### config.mk
export PLATFORM = ihp-sg13g2
export DESIGN_NAME = div_seq
export DESIGN_NICKNAME = d
export VERILOG_FILES = /design/src/rtl/cpu_pkg.sv /design/src/rtl/div_iter.sv /design/src/rtl/div_seq.sv
export SDC_FILE = /design/constraint.sdc
export NUM_CORES = 1
export LEC_CHECK = 0
export BUFFER_PORTS_ARGS = -buffer_cell sg13g2_buf_4
export CAP_MARGIN = 20
export CORE_ASPECT_RATIO = 0.7
export CORE_MARGIN = 20
export CORE_UTILIZATION = 50
export DETAILED_ROUTE_END_ITERATION = 10
export PLACE_DENSITY = 0.76
export SYNTH_ARGS = -nofsm -noshare
export SYNTH_HDL_FRONTEND = slang
export SYNTH_SLANG_ARGS = --single-unit
### constraint.sdc
create_clock -name Clk -period 2.1 [get_ports Clk]
set_clock_uncertainty 0.2 [all_clocks]
set_input_delay 0.525 -clock Clk [delete_from_list [all_inputs] [get_ports Clk]]
set_output_delay 0.525 -clock Clk [all_outputs]
set_load 0.01 [all_outputs]
### src/rtl/cpu_pkg.sv
// Shared types and constants for the divide-loop accelerator.
// Holds the sequencer state encoding and the memory cells that receive
// the loop's quotient and residual.
package cpu_pkg;

    typedef enum logic [2:0] {
        IDLE,
        ITER,
        FIX,
        WR_Q,
        WR_R,
        DONE
    } t_div_state;

    localparam logic [15:0] DIV_Q_ADDR = 16'd1;
    localparam logic [15:0] DIV_R_ADDR = 16'd2;

endpackage

### src/rtl/div_iter.sv
// Restoring divider datapath: one quotient bit per step.
// The dividend is loaded into the quotient register and shifted out MSB-first
// into a W+1-bit partial remainder; the shifted-in bits form the quotient.
module div_iter #(
    parameter int W = 16
) (
    input  logic         clk,
    input  logic         rst_n,
    input  logic         load,
    input  logic         step,
    input  logic [W-1:0] a,
    input  logic [W-1:0] b,
    output logic [W-1:0] q,
    output logic [W-1:0] r
);

    logic [W:0]   rem;
    logic [W-1:0] quo;
    logic [W:0]   rem_sh;
    logic [W:0]   diff;

    // Trial subtraction of the divisor from the shifted partial remainder
    always_comb begin
        rem_sh = {rem[W-1:0], quo[W-1]};
        diff   = rem_sh - {1'b0, b};
    end

    // Remainder/quotient registers: load clears the remainder, step restores on borrow
    always_ff @(posedge clk or negedge rst_n) begin
        if (!rst_n) begin
            rem <= '0;
            quo <= '0;
        end else if (load) begin
            rem <= '0;
            quo <= a;
        end else if (step) begin
            if (!diff[W]) begin
                rem <= diff;
                quo <= {quo[W-2:0], 1'b1};
            end else begin
                rem <= rem_sh;
                quo <= {quo[W-2:0], 1'b0};
            end
        end
    end

    assign q = quo;
    assign r = rem[W-1:0];

endmodule

### src/rtl/div_seq.sv
// Divide-loop sequencer: replaces the repeated-subtraction loop with an
// iterative restoring divide, writes k = ceil(a/b) and f = a - k*b to memory,
// loads D with f and redirects the PC past the loop.
// Optional macro DIV_EARLY_TERM_EN: skip the leading-zero iterations of a.
module div_seq
    import cpu_pkg::*;
#(
    parameter int           W      = 16,
    parameter logic [W-1:0] Q_ADDR = W'(DIV_Q_ADDR),
    parameter logic [W-1:0] R_ADDR = W'(DIV_R_ADDR)
) (
    input  logic         Clk,
    input  logic         ResetN,
    input  logic         StartDiv102,
    input  logic [W-1:0] Divident,
    input  logic [W-1:0] Divisor,
    input  logic [W-1:0] ExitPc,
    input  logic         FlushDiv,
    input  logic         MemWrGnt,
    output logic         Stall,
    output logic         Busy,
    output logic         Reject,
    output logic         MemWrReq,
    output logic [W-1:0] MemWrAddr,
    output logic [W-1:0] MemWrData,
    output logic         D_WrEn,
    output logic [W-1:0] D_Data,
    output logic         PcRedirect,
    output logic [W-1:0] JmpTarget,
    output logic         DivDone
);

    localparam int CW = $clog2(W);

    t_div_state          state;
    logic [CW-1:0]       cnt;
    logic [CW-1:0]       cnt_init;
    logic [W-1:0]        b_reg;
    logic [W-1:0]        pc_reg;
    logic signed [W-1:0] f_reg;
    logic [W-1:0]        load_a;
    logic [W-1:0]        q;
    logic [W-1:0]        r;
    logic                operands_ok;
    logic                start_ok;
    logic                rem_nz;

`ifdef DIV_EARLY_TERM_EN
    function automatic int clz(input logic [W-1:0] v);
        int n;
        n = W;
        for (int i = 0; i < W; i++) begin
            if (v[i]) n = W - 1 - i;
        end
        return n;
    endfunction

    // Normalise a so its leading one enters the remainder on the first step
    always_comb begin
        load_a   = Divident << clz(Divident);
        cnt_init = CW'(W - 1 - clz(Divident));
    end
`else
    // Full-width divide: every bit of a passes through the remainder
    always_comb begin
        load_a   = Divident;
        cnt_init = CW'(W - 1);
    end
`endif

    // Both operands must be strictly positive; anything else stays in software
    assign operands_ok = !Divident[W-1] && (Divident != '0) &&
                         !Divisor[W-1]  && (Divisor  != '0);
    assign start_ok    = (state == IDLE) && StartDiv102 && !FlushDiv && operands_ok;
    assign rem_nz      = (r != '0);

    div_iter #(.W(W)) u_iter (
        .clk   (Clk),
        .rst_n (ResetN),
        .load  (start_ok),
        .step  ((state == ITER) && !FlushDiv),
        .a     (load_a),
        .b     (b_reg),
        .q     (q),
        .r     (r)
    );

    // Sequencer FSM with registered outputs; flush wins over every transition
    always_ff @(posedge Clk or negedge ResetN) begin
        if (!ResetN) begin
            state      <= IDLE;
            cnt        <= '0;
            b_reg      <= '0;
            pc_reg     <= '0;
            f_reg      <= '0;
            Stall      <= 1'b0;
            Busy       <= 1'b0;
            Reject     <= 1'b0;
            MemWrReq   <= 1'b0;
            MemWrAddr  <= '0;
            MemWrData  <= '0;
            D_WrEn     <= 1'b0;
            D_Data     <= '0;
            PcRedirect <= 1'b0;
            JmpTarget  <= '0;
            DivDone    <= 1'b0;
        end else begin
            Reject     <= 1'b0;
            D_WrEn     <= 1'b0;
            D_Data     <= '0;
            PcRedirect <= 1'b0;
            JmpTarget  <= '0;
            DivDone    <= 1'b0;
            if (FlushDiv) begin
                state     <= IDLE;
                Stall     <= 1'b0;
                Busy      <= 1'b0;
                MemWrReq  <= 1'b0;
                MemWrAddr <= '0;
                MemWrData <= '0;
            end else begin
                case (state)
                    IDLE: begin
                        if (StartDiv102) begin
                            if (operands_ok) begin
                                state  <= ITER;
                                cnt    <= cnt_init;
                                b_reg  <= Divisor;
                                pc_reg <= ExitPc;
                                Stall  <= 1'b1;
                                Busy   <= 1'b1;
                            end else begin
                                Reject <= 1'b1;
                            end
                        end
                    end
                    ITER: begin
                        if (cnt == '0) state <= FIX;
                        else           cnt   <= cnt - 1'b1;
                    end
                    FIX: begin
                        // Ceiling correction: a non-zero remainder means one more subtraction
                        state     <= WR_Q;
                        MemWrReq  <= 1'b1;
                        MemWrAddr <= Q_ADDR;
                        MemWrData <= rem_nz ? q + 1'b1 : q;
                        f_reg     <= rem_nz ? $signed(r - b_reg) : '0;
                    end
                    WR_Q: begin
                        if (MemWrGnt) begin
                            state     <= WR_R;
                            MemWrAddr <= R_ADDR;
                            MemWrData <= f_reg;
                        end
                    end
                    WR_R: begin
                        if (MemWrGnt) begin
                            state      <= DONE;
                            MemWrReq   <= 1'b0;
                            MemWrAddr  <= '0;
                            MemWrData  <= '0;
                            DivDone    <= 1'b1;
                            D_WrEn     <= 1'b1;
                            D_Data     <= f_reg;
                            PcRedirect <= 1'b1;
                            JmpTarget  <= pc_reg;
                        end
                    end
                    DONE: begin
                        state <= IDLE;
                        Stall <= 1'b0;
                        Busy  <= 1'b0;
                    end
                    default: state <= IDLE;
                endcase
            end
        end
    end

endmodule

# After elaboration in Yosys (flattened, before gate mapping)
# Index checks and enable logic that the tools add are counted.
dict set report classes {
  reduce_logical 27
  n_bitwise 1
  eq_ne 13
  n_mux 46
  n_addsub 4
}
# operator n
set op_table {}
lappend op_table {{16-bit 2-to-1 mux} 18}
lappend op_table {{16-bit case mux with 3 select lines} 2}
lappend op_table {{16-bit nonzero test} 3}
lappend op_table {{3-bit 2-to-1 mux} 6}
lappend op_table {{17-bit by 16-bit subtractor with 17-bit output} 1}
lappend op_table {{16-bit by 1-bit adder with 16-bit output (second input constant)} 1}
lappend op_table {{16-bit subtractor} 1}
lappend op_table {{3-bit case mux with 5 select lines} 1}
lappend op_table {{1-bit 2-to-1 mux} 13}
lappend op_table {{4-bit 2-to-1 mux} 3}
lappend op_table {{3-bit != test (second input constant)} 4}
lappend op_table {{5-bit AND reduction} 2}
lappend op_table {{4-bit case mux with 2 select lines} 1}
lappend op_table {{1-bit logical AND} 7}
lappend op_table {{3-bit by 2-bit equality test with 1-bit output (second input constant)} 2}
lappend op_table {{3-bit equality test (second input constant)} 2}
lappend op_table {{2-bit != test (second input constant)} 3}
lappend op_table {{3-bit AND reduction} 2}
lappend op_table {{3-bit nonzero test} 2}
lappend op_table {{4-bit logical NOT} 1}
lappend op_table {{1-bit case mux with 2 select lines} 2}
lappend op_table {{2-bit AND reduction} 2}
lappend op_table {{4-bit AND reduction} 1}
lappend op_table {{2-bit nonzero test} 2}
lappend op_table {{other kinds (7)} 9}
dict set report totals {
  reg_bits 155
  wordCells 106
  out_inout_bits 71
}

# Logic depth before layout (Yosys ltp)
# Gate-level depths: netlist (run 1).
dict set report logic_depth {
  depth_word 8
  ltp_mapped 15
  mapped_depth_nobuf 11
}

# By module
# A second synthesis (run 1) with hierarchy kept.
dict set report unflattened {
  cells_unflattened 897
  hier_area_um2 14300.1
}
# mod cells_each n_inst area_per_inst_um2
set by_module_without_submodules {}
lappend by_module_without_submodules {div_seq 534 1 9595.6}
lappend by_module_without_submodules {div_iter 363 1 4704.5}

# Worst setup path before layout (run 1)
# Ideal clock, no wire load.
dict set report synth_path {
  path_type {reg2reg}
  from {register u_iter.rem[3]}
  to {register MemWrData[15]}
  path_slack_ps 47
  setup_time_ps 128
  t_arrival_ps 1725
  n_path_buf 4
  stages_incl_launch_ff 16
  path_cell_list {dfrbpq_1 -> buf_8 -> nor4_2 -> nand4_1 -> buf_4 -> and4_1 -> buf_2 -> and4_1 -> and2_1 -> buf_2 -> and4_2 -> nand3_1 -> nor2_2 -> nand3_1 -> xor2_1 -> o21ai_1}
}
dict set report synth_between {
  elab_chain_cells 4
}
# element line
set synth_lines {}
lappend synth_lines {{start: declaration} div_iter.sv:17} ;# logic [W:0] rem;
lappend synth_lines {{start signal: assignment} div_iter.sv:38} ;# rem <= diff;
lappend synth_lines {{start signal: assignment} div_iter.sv:41} ;# rem <= rem_sh;
lappend synth_lines {{16-bit nonzero test} div_seq.sv:75} ;# assign rem_nz = (r != '0);
lappend synth_lines {{16-bit 2-to-1 mux} div_seq.sv:146} ;# MemWrData <= rem_nz ? q + 1'b1 : q;
lappend synth_lines {{16-bit case mux with 3 select lines} div_seq.sv:122} ;# case (state)
lappend synth_lines {{16-bit 2-to-1 mux} div_seq.sv:114} ;# if (FlushDiv) begin
lappend synth_lines {{end signal: assignment} div_seq.sv:146}
lappend synth_lines {{end signal: assignment} div_seq.sv:153} ;# MemWrData <= f_reg;
lappend synth_lines {{end: declaration} div_seq.sv:25} ;# output logic [W-1:0] MemWrData,
# Every way passes these cells.
# A chain may end at the register's enable or synchronous reset.

# Worst setup path in the final report (run 1)
dict set report layout_path {
  from {register u_iter.rem[1]}
  to {register u_iter.rem[3]}
}
dict set report layout_between {
  elab_chain_cells 4
}
# element line
set layout_lines {}
lappend layout_lines {{17-bit by 16-bit subtractor with 17-bit output} div_iter.sv:25} ;# diff = rem_sh - {1'b0, b};
lappend layout_lines {{16-bit 2-to-1 mux} div_iter.sv:37} ;# if (!diff[W]) begin
lappend layout_lines {{16-bit 2-to-1 mux} div_iter.sv:36} ;# end else if (step) begin
lappend layout_lines {{16-bit 2-to-1 mux} div_iter.sv:33} ;# end else if (load) begin
# Every way passes these cells. The select of a mux whose other input is x is not followed.

==> out/results.ini, run 1 <==
[floorplanning]
die_w_um = 240
core_mm2 = 0.0272
die_h_um = 180
ioPinCount = 124
design.die.area_mm2 = 0.0433
rows = 36
initial_core_util = 0.516
nWellTaps = 0

[timing]
finalCritPeriodShare = 0.993
slew_viol_final = 0
fmax_ghz = 0.480
slew_headroom = 0.771
setup-tns-final_ns = 0
setup_viol = 0
worst_pin_slew_ns = 0.575
fin_crit_ns = 2.08
worst_hold_slack_ns = 0.0657
fanout_violations = 1
hold_violations = 0
rsz0062_at_grt = yes

[logic_synthesis]
synth_top_area_share = 0.491
synth-seq-cells = 141
synthesis.instances = 848
synth_compound_area_frac = 0.124
synth_commonest_cells = dfrbpq_1 (141), nand2_1 (109), o21ai_1 (79)
yosys-top-cells-area = dfrbpq_1 (49%), nand2_1 (5.6%), o21ai_1 (5.1%), xnor2_1 (4.6%), mux2_1 (2.8%)
synthMuxAreaShare = 0.0284
ys_seq_area_frac = 0.491
ys.flop_type = dfrbpq_1
synth_xor_area_frac = 0.0692
syn_area_mm2 = 0.0141
synth_area_leader_cell = dfrbpq_1
synthSimpleGateAreaFrac = 0.209
synth_comb_area_leader = simple AND/OR/NAND/NOR gates
yosysWarnings = 1
syn_area_per_cell_um2 = 16.6
yosysMostFrequentCell = dfrbpq_1
yosys.cell_types.count = 40

[placed_design]
place_congestion = 0.539
port_buffers = 109
hpwl_mm = 24.4

[critical_path]
cp_cell_sequence = buf_1 -> nor2_1 -> or4_2 -> a21o_2 -> nand2_2 -> a221oi_1 -> or3_2 -> xnor2_1 -> buf_8 -> buf_8 -> nand2_2 -> xnor2_1 -> o21ai_1
r2r-start = u_iter.rem[1]
cp-endpoint = u_iter.rem[3]
r2r-end = u_iter.rem[3]
critPathArrivalTime_ns = 2.12
critPathMaxStageDelay_ns = 0.27
reg2reg_slack_ns = 0.02
cp-start-kind = flip-flop
worstSetupEndpointType = flip-flop
critPathMaxFanout = 7
crit_start = u_iter.rem[1]
crit_required_ns = 2.14
crit_type = flip-flop to flip-flop
slowest_stage = or4_2
reg2reg_depth = 13

[detailed_routing]
drt_iter0_drc = 469
detail_route.wl_per_cell_um = 29.0
drc = 0
dr.pass1.iters = 5
ant_nets = 0
routed_wl_mm = 32.2
vias = 6935
vias_per_cell = 6.24

[clocking]
hold_buffers = 0
clk_latency_ns = 0.37
clock_path_buffers = 3
cts_sinks = 141
tritoncts = done
cts_root_buf = buf_8
cts_max_level = 5
cts_made_buffers = 49
cts.clk_slew.worst_paths_ns = 0.03

[cells_and_area]
layout.nets = 1153
layout-drive-gt1-share = 0.227
n_antenna_cell = 0
synthToLayoutAreaGrowth_pct = 27.8

[min_path]
hold_class = flip-flop to flip-flop

[power]
peakVddDrop_mv = 13.6
power.density_mw_per_mm2 = 714
power.leakage_nw = 725

[job]
maxCapViolCount = 0

[grt]
track_usage = 0.0961
grt_max_degree = 17
grt_overflow = 0
grt_first_pass_wirelength_mm = 48.7
grt_pass1_vias = 6976
antenna_found_initial = 0

[run_status]
outcome = finished, violations left
violations = max-fanout violations

-- cells by family (layout without fill, tap and decap cells) --
group / Yosys count / count (layout)
AND/OR/NAND/NOR: 330 / 330
AO/OA/AOI/OAI: 171 / 171
flip-flops: 141 / 141
buffers and inverters: 116 / 366
XOR/XNOR: 67 / 67
multiplexers: 22 / 22
other: 1 / 14
-- cell type report --
class	count	area, um^2
Fill cell	1303	9270
Sequential cell	141	6930
Multi-Input combinational cell	590	6160
Timing Repair Buffer	271	3000
Clock buffer	49	1500
Inverter	33	191
Tie cell	14	102
Clock inverter	13	70.8
-- metrics by stage --
stage          setup slack, ns  total power [W]  cells  utilization  instance area [um^2]
6_report                0.0151           0.0128   1111        0.660                 18000
5_1_grt                -0.0993           0.0134   1111        0.660                 18000
4_1_cts                0.00135           0.0125   1101        0.650                 17700
3_5_place_dp           -0.0498          0.00916   1035        0.591                 16100
3_3_place_gp            0.0615          0.00905   1035        0.591                 16100
2_1_floorplan           0.0468          0.00803    861            -                 14200
-- layer usage --
metal   GRT usage  vias up  wire, um
Metal1          -     3485         -
Metal2      0.222     3197     15700
Metal3      0.165      243     15200
Metal4    0.00149       10      1230
Metal5    0.00103        -       105
-- timing repair --
item	CTS	global route
resized for setup	5	42
setup endpoints to repair	12	23
setup buffers	4	12
pin swaps	4	39
-- worst max-delay path: cells and delay by family, from the launching register on --
family,cells,cell delay [ns]
AND/OR/NAND/NOR,5,0.63
AO/OA/AOI/OAI,3,0.33
buffers and inverters,3,0.30
XOR/XNOR,2,0.25
flip-flops,1,0.23
-- report_power, final --
part           switching, W  internal (W)  total [W]
clock               0.00101       0.00227    0.00329
sequential         0.000540       0.00478    0.00532
combinational       0.00224       0.00198    0.00422
total               0.00379       0.00903     0.0128
-- placed cells by master, fill, tap and decap left out, types with 16 or more instances in the layout --
master	netlist	layout
a21o_1	17	17
a21oi_1	27	24
a22oi_1	36	36
and2_1	42	41
buf_1	52	128
buf_16	0	16
buf_2	13	17
buf_4	2	116
buf_8	16	43
dfrbpq_1	141	127
inv_1	32	42
mux2_1	22	22
nand2_1	109	107
nand2b_1	21	17
nand3_1	22	22
nor2_1	40	35
nor3_1	22	20
o21ai_1	79	79
xnor2_1	45	45
xor2_1	22	22
-- worst min-delay path by stage --
stage	from	endpoint	slack, ns	depth (start not counted)
after floorplan	pc_reg[0]	JmpTarget[0]	0.05	1
after global placement	pc_reg[4]	JmpTarget[4]	0.06	1
after detailed placement	pc_reg[4]	JmpTarget[4]	0.06	1
after CTS	pc_reg[5]	JmpTarget[5]	0.07	1
after global routing	pc_reg[5]	JmpTarget[5]	0.06	1
final	pc_reg[8]	JmpTarget[8]	0.07	1
Note: power is estimated with default switching activity, not from simulation.
==> run 2, diff against run 1 <==
Settings changed: PLACE_DENSITY 0.76 to 0.83.
==> out/results.ini, run 2 (same netlist as run 1, synthesis figures left out) <==
[timing]
rsz0062_at_grt = yes
fanout_violations = 1  ; unchanged
setup_viol = 5  ; +5
worst_hold_slack_ns = 0.0693  ; +0.00361 ns
worst_pin_slew_ns = 0.329  ; -0.247 ns
slew_viol_final = 0  ; unchanged
finalCritPeriodShare = 1.02  ; +0.0309
fmax_ghz = 0.465  ; -3.0%
fin_crit_ns = 2.15  ; +0.0649 ns
hold_violations = 0  ; unchanged
fin_ws_ns = -0.0499  ; -0.0649 ns
slew_headroom = 0.869  ; +0.0983
setup-tns-final_ns = -0.124  ; -0.124 ns

[cells_and_area]
design_area_mm2 = 0.0181  ; +0.60%
layout.nets = 1151  ; -0.17%
layout-drive-gt1-share = 0.226  ; -0.000493
fillCellCount = 1238  ; -5.0%
n_antenna_cell = 0  ; unchanged
synthToLayoutAreaGrowth_pct = 28.5
mostFrequentLayoutCell = dfrbpq_1
mostFrequentLayoutCells = dfrbpq_1 (131), buf_1 (117), buf_4 (114)

[power]
power.leakage_nw = 735  ; +1.3%
switching_share = 0.300  ; +0.00385
combinationalPowerShare = 0.332  ; +0.003
power.density_mw_per_mm2 = 714  ; about the same
peakVddDrop_mv = 11.0  ; -19%
p_sw_w = 0.00387  ; +1.9%
sequentialPowerShare = 0.413  ; -0.002
power_w = 0.0129  ; +0.60%
p_int_w = 0.00904  ; about the same
power.share.clock = 0.255  ; about the same

[grt]
grt_pass1_vias = 7073  ; +1.4%
antenna_found_initial = 0  ; unchanged
grt_max_degree = 17  ; unchanged
grt_overflow = 0  ; unchanged
track_usage = 0.0979  ; +0.00176
grt_first_pass_wirelength_mm = 49.9  ; +2.3%

[detailed_routing]
dr.pass1.iters = 5  ; unchanged
wl_metal3_mm = 15.4  ; +1.7%
wl_metal2_mm = 16.4  ; +4.2%
detail_route.wl_per_cell_um = 30.2  ; +4.0%
vias_per_cell = 6.39  ; +2.3%
drt_iter0_drc = 498  ; +6.2%
wl_metal4_mm = 1.59  ; +29%
ant_nets = 0  ; unchanged
drc = 0  ; unchanged
vias = 7085  ; +2.2%
routed_wl_mm = 33.4  ; +3.8%

[clocking]
cts.clk_slew.worst_paths_ns = 0.03  ; about the same
cts_max_level = 5  ; unchanged
clk_latency_ns = 0.37  ; about the same
cts_sinks = 141  ; unchanged
clock_path_buffers = 3  ; unchanged
tritoncts = done
cts_root_buf = buf_8
cts_made_buffers = 49  ; unchanged
hold_buffers = 0  ; unchanged

[placed_design]
place_ws_ns = -0.00630  ; +0.0435 ns
place_congestion = 0.550  ; +2.1%
port_buffers = 109  ; unchanged
placed_area_mm2 = 0.0162  ; +0.37%
hpwl_mm = 23.9  ; -2.1%

[floorplanning]
ioPinCount = 124  ; unchanged
initial_core_util = 0.516  ; unchanged
die_w_um = 240  ; unchanged
core_mm2 = 0.0272  ; unchanged
design.die.area_mm2 = 0.0433  ; unchanged
die_h_um = 180  ; unchanged
nWellTaps = 0  ; unchanged
rows = 36  ; unchanged

[critical_path]
critPathMaxStageDelay_ns = 0.28  ; about the same
crit_type = flip-flop to flip-flop
critPathMaxFanout = 8  ; +1
cp-start-kind = flip-flop
slowest_stage = or4_2
worstSetupEndpointType = flip-flop
cp_cell_sequence = buf_1 -> nor2_2 -> or4_2 -> a21o_2 -> nand2_2 -> a221oi_1 -> or3_2 -> xnor2_1 -> buf_8 -> buf_1 -> nand2_2 -> xnor2_1 -> o21ai_1
crit_required_ns = 2.12  ; -0.02 ns
critPathArrivalTime_ns = 2.17  ; +0.05 ns

[min_path]
hold_class = flip-flop to flip-flop

[job]
maxCapViolCount = 0  ; unchanged

[run_status]
violations = max-fanout violations, negative setup slack
outcome = finished, violations left

## run 2: layout make-up
class                      instances  area, um^2  share of cell area
clock buffer                      49        1500              0.0832
sequential                       141        6930               0.383
inverter                          33         189              0.0104
tie                               14         102             0.00562
clock inverter                    13        70.8             0.00392
multi-input combinational        590        6140               0.340
timing repair buffer             269        3150               0.174
## run 2: worst max-delay path, delay by kind of cell (launching register included)
family / cells / cell delay, ns
flip-flops: 1 / 0.24
buffers and inverters: 3 / 0.31
XOR/XNOR: 2 / 0.22
AND/OR/NAND/NOR: 5 / 0.63
AO/OA/AOI/OAI: 3 / 0.39
## run 2: power by group through the flow
stage	combinational [W]	sequential, W	clock, W
final	0.00429	0.00533	0.00329
after global routing	0.00463	0.00539	0.00344
after CTS	0.00395	0.00529	0.00329
after detailed placement	0.00384	0.00530	0
after global placement	0.00373	0.00528	0
after floorplan	0.00299	0.00504	0
## run 2: final timing paths
path / start / end / slack [ns] / cells after the start
max in group asynchronous: ResetN / JmpTarget[13] / 1.01 / 3
min reg2reg: pc_reg[13] / JmpTarget[13] / 0.07 / 1
min: pc_reg[13] / JmpTarget[13] / 0.07 / 1
max: u_iter.rem[1] / u_iter.rem[9] / -0.05 / 13
min in group asynchronous: ResetN / u_iter.q[9] / 0.26 / 2
max reg2reg: u_iter.rem[1] / u_iter.rem[9] / -0.05 / 13
## run 2: through the flow
step,std cells,utilization
CTS,1087,0.652
finish,1109,0.664
detailed placement,1022,0.593
global placement,1021,0.593
floorplan,861,-
global route,1109,0.664
## run 2: per-layer routing
layer	part of all wire	global-route usage
Metal2	0.49	0.227
Metal3	0.46	0.169
Metal4	0.047	0.00159
Metal5	0.0013	0
## run 2: repair_timing
item,CTS,global route
pin swaps,4,23
setup buffers,3,22
resized for setup,7,24
endpoints found under the setup margin,12,25
cloned,0,0
==> run 3, diff against run 2 <==
Settings changed: PLACE_DENSITY 0.83 to 0.78, SETUP_SLACK_MARGIN set to 0.02.
==> out/results.ini, run 3 (same netlist as run 1, synthesis figures left out) <==
[run_status]
outcome = finished, violations left
violations = max-fanout violations

[clocking]
cts_sinks = 141  ; unchanged
clk_latency_ns = 0.37  ; about the same
cts_root_buf = buf_8
tritoncts = done
hold_buffers = 0  ; unchanged
clock_path_buffers = 3  ; unchanged
cts.clk_slew.worst_paths_ns = 0.03  ; about the same
cts_made_buffers = 49  ; unchanged
cts_max_level = 5  ; unchanged

[floorplanning]
initial_core_util = 0.516  ; unchanged
ioPinCount = 124  ; unchanged
design.die.area_mm2 = 0.0433  ; unchanged
die_w_um = 240  ; unchanged
core_mm2 = 0.0272  ; unchanged
rows = 36  ; unchanged
die_h_um = 180  ; unchanged
nWellTaps = 0  ; unchanged

[placed_design]
place_congestion = 0.539  ; -2.1%
port_buffers = 109  ; unchanged
place_ws_ns = -0.0545  ; -0.0482 ns
dp.cells = 1059  ; +3.6%
placed_area_mm2 = 0.0162  ; +0.24%
hpwl_mm = 24.6  ; +2.7%

[grt]
track_usage = 0.0951  ; -0.00272
grt_pass1_vias = 7090  ; +0.24%
grt_max_degree = 17  ; unchanged
grt_first_pass_wirelength_mm = 48.5  ; -2.8%
grt_overflow = 0  ; unchanged
antenna_found_initial = 0  ; unchanged

[cells_and_area]
mostFrequentLayoutCells = buf_1 (143), dfrbpq_1 (130), buf_4 (116)
utilization = 0.665  ; +0.00153
synthToLayoutAreaGrowth_pct = 28.8
design_area_mm2 = 0.0181  ; +0.23%
mostFrequentLayoutCell = buf_1
final_cells = 1137  ; +2.5%
layout.nets = 1179  ; +2.4%
fillCellCount = 1251  ; +1.1%
n_antenna_cell = 0  ; unchanged
layout-drive-gt1-share = 0.224  ; -0.00206

[detailed_routing]
ant_nets = 0  ; unchanged
drc = 0  ; unchanged
dr.pass1.iters = 5  ; unchanged
vias_per_cell = 6.08  ; -4.8%
wl_metal4_mm = 1.18  ; -26%
wl_metal2_mm = 15.7  ; -4.1%
drt_iter0_drc = 348  ; -30%
wl_metal3_mm = 15.0  ; -2.8%
vias = 6912  ; -2.4%
detail_route.wl_per_cell_um = 28.0  ; -7.0%
routed_wl_mm = 31.9  ; -4.6%

[timing]
slew_headroom = 0.883  ; +0.0141
finalCritPeriodShare = 0.984  ; -0.0395
slew_viol_final = 0  ; unchanged
fin_crit_ns = 2.07  ; -0.0830 ns
fin_ws_ns = 0.0331  ; +0.0830 ns
hold_violations = 0  ; unchanged
fmax_ghz = 0.484  ; +4.0%
worst_pin_slew_ns = 0.294  ; -0.0353 ns
setup_viol = 0  ; -5
rsz0062_at_grt = yes
fanout_violations = 1  ; unchanged

[critical_path]
cp-start-kind = flip-flop
slowest_stage = a221oi_1
critPathMaxStageDelay_ns = 0.24  ; -0.04 ns
critPathArrivalTime_ns = 2.11  ; -0.06 ns
critPathMaxFanout = 4  ; -4
worstSetupEndpointType = flip-flop
crit_required_ns = 2.14  ; +0.02 ns
crit_type = flip-flop to flip-flop
cp_cell_sequence = buf_2 -> nor2b_2 -> a221oi_1 -> buf_2 -> o21ai_1 -> o21ai_1 -> a221oi_1 -> buf_2 -> nor4_2 -> nor2_2 -> buf_1 -> a21oi_2 -> nor2_2 -> xnor2_1 -> o21ai_1

[power]
power.density_mw_per_mm2 = 712  ; -0.34%
power.leakage_nw = 727  ; -1.1%
peakVddDrop_mv = 14.1  ; +28%

[min_path]
hold_class = flip-flop to flip-flop

[job]
maxCapViolCount = 0  ; unchanged

## run 3: cell types whose count changed in the layout (fill, tap and decap cells not counted), sizes merged
cell	previous run	this run
buf	318	346
## run 3: final cells by class
cell class,instances,area [um^2],share of cell area
clock inverters,13,70.8,0.00391
inverters,33,185,0.0102
flip-flops and latches,141,6930,0.382
tie cells,14,102,0.00561
repair buffers,297,3170,0.175
clock buffers,49,1500,0.0830
multi-input cells,590,6160,0.340
## run 3: power breakdown
part	internal [W]	total [W]	switching, W
logic	0.00205	0.00433	0.00228
registers	0.00477	0.00529	0.000512
clock network	0.00227	0.00328	0.00100
total	0.00910	0.0129	0.00379
## run 3: critical path, delay by kind of cell (launching register included)
kind | cells | cell delay, ns
buffers and inverters | 4 | 0.44
AOI/OAI and AO/OA | 6 | 0.66
xor gates and xnor gates | 1 | 0.12
DFF | 1 | 0.20
and+or+nand+nor | 4 | 0.32
## run 3: worst paths after layout
path                           start             to  slack (ns)  cells after the start
setup / recovery            b_reg[0]      f_reg[13]        0.03                     15
hold / removal             pc_reg[5]   JmpTarget[5]        0.07                      1
setup reg to reg            b_reg[0]      f_reg[13]        0.03                     15
hold reg to reg            pc_reg[5]   JmpTarget[5]        0.07                      1
max in group asynchronous     ResetN  u_iter.rem[8]        0.97                      3
min in group asynchronous     ResetN      pc_reg[0]        0.18                      1
## run 3: per-stage QoR
| step | total power, W | setup TNS [ns] | hold WS (ns) |
|---|---|---|---|
| 2_1_floorplan | 0.00803 | 0 | 0.0541 |
| 3_3_place_gp | 0.00907 | -0.0305 | 0.0581 |
| 3_5_place_dp | 0.00918 | -0.401 | 0.0604 |
| 4_1_cts | 0.0126 | 0 | 0.0630 |
| 5_1_grt | 0.0135 | -0.798 | 0.0769 |
| 6_report | 0.0129 | 0 | 0.0680 |
## run 3: metal layers
layer / global-route usage / vias to the layer above / share of wire
Metal4: 0.00209 / 2 / 0.037
Metal1: - / 3527 / -
Metal2: 0.220 / 3164 / 0.49
Metal3: 0.164 / 219 / 0.47
Metal5: 0 / - / 0.000031
## run 3: what timing repair did
item | 4_1_cts | 5_1_grt
gates resized for setup | 7 | 41
endpoints found under the setup margin | 20 | 25
pin swaps | 9 | 41
setup buffers | 4 | 14
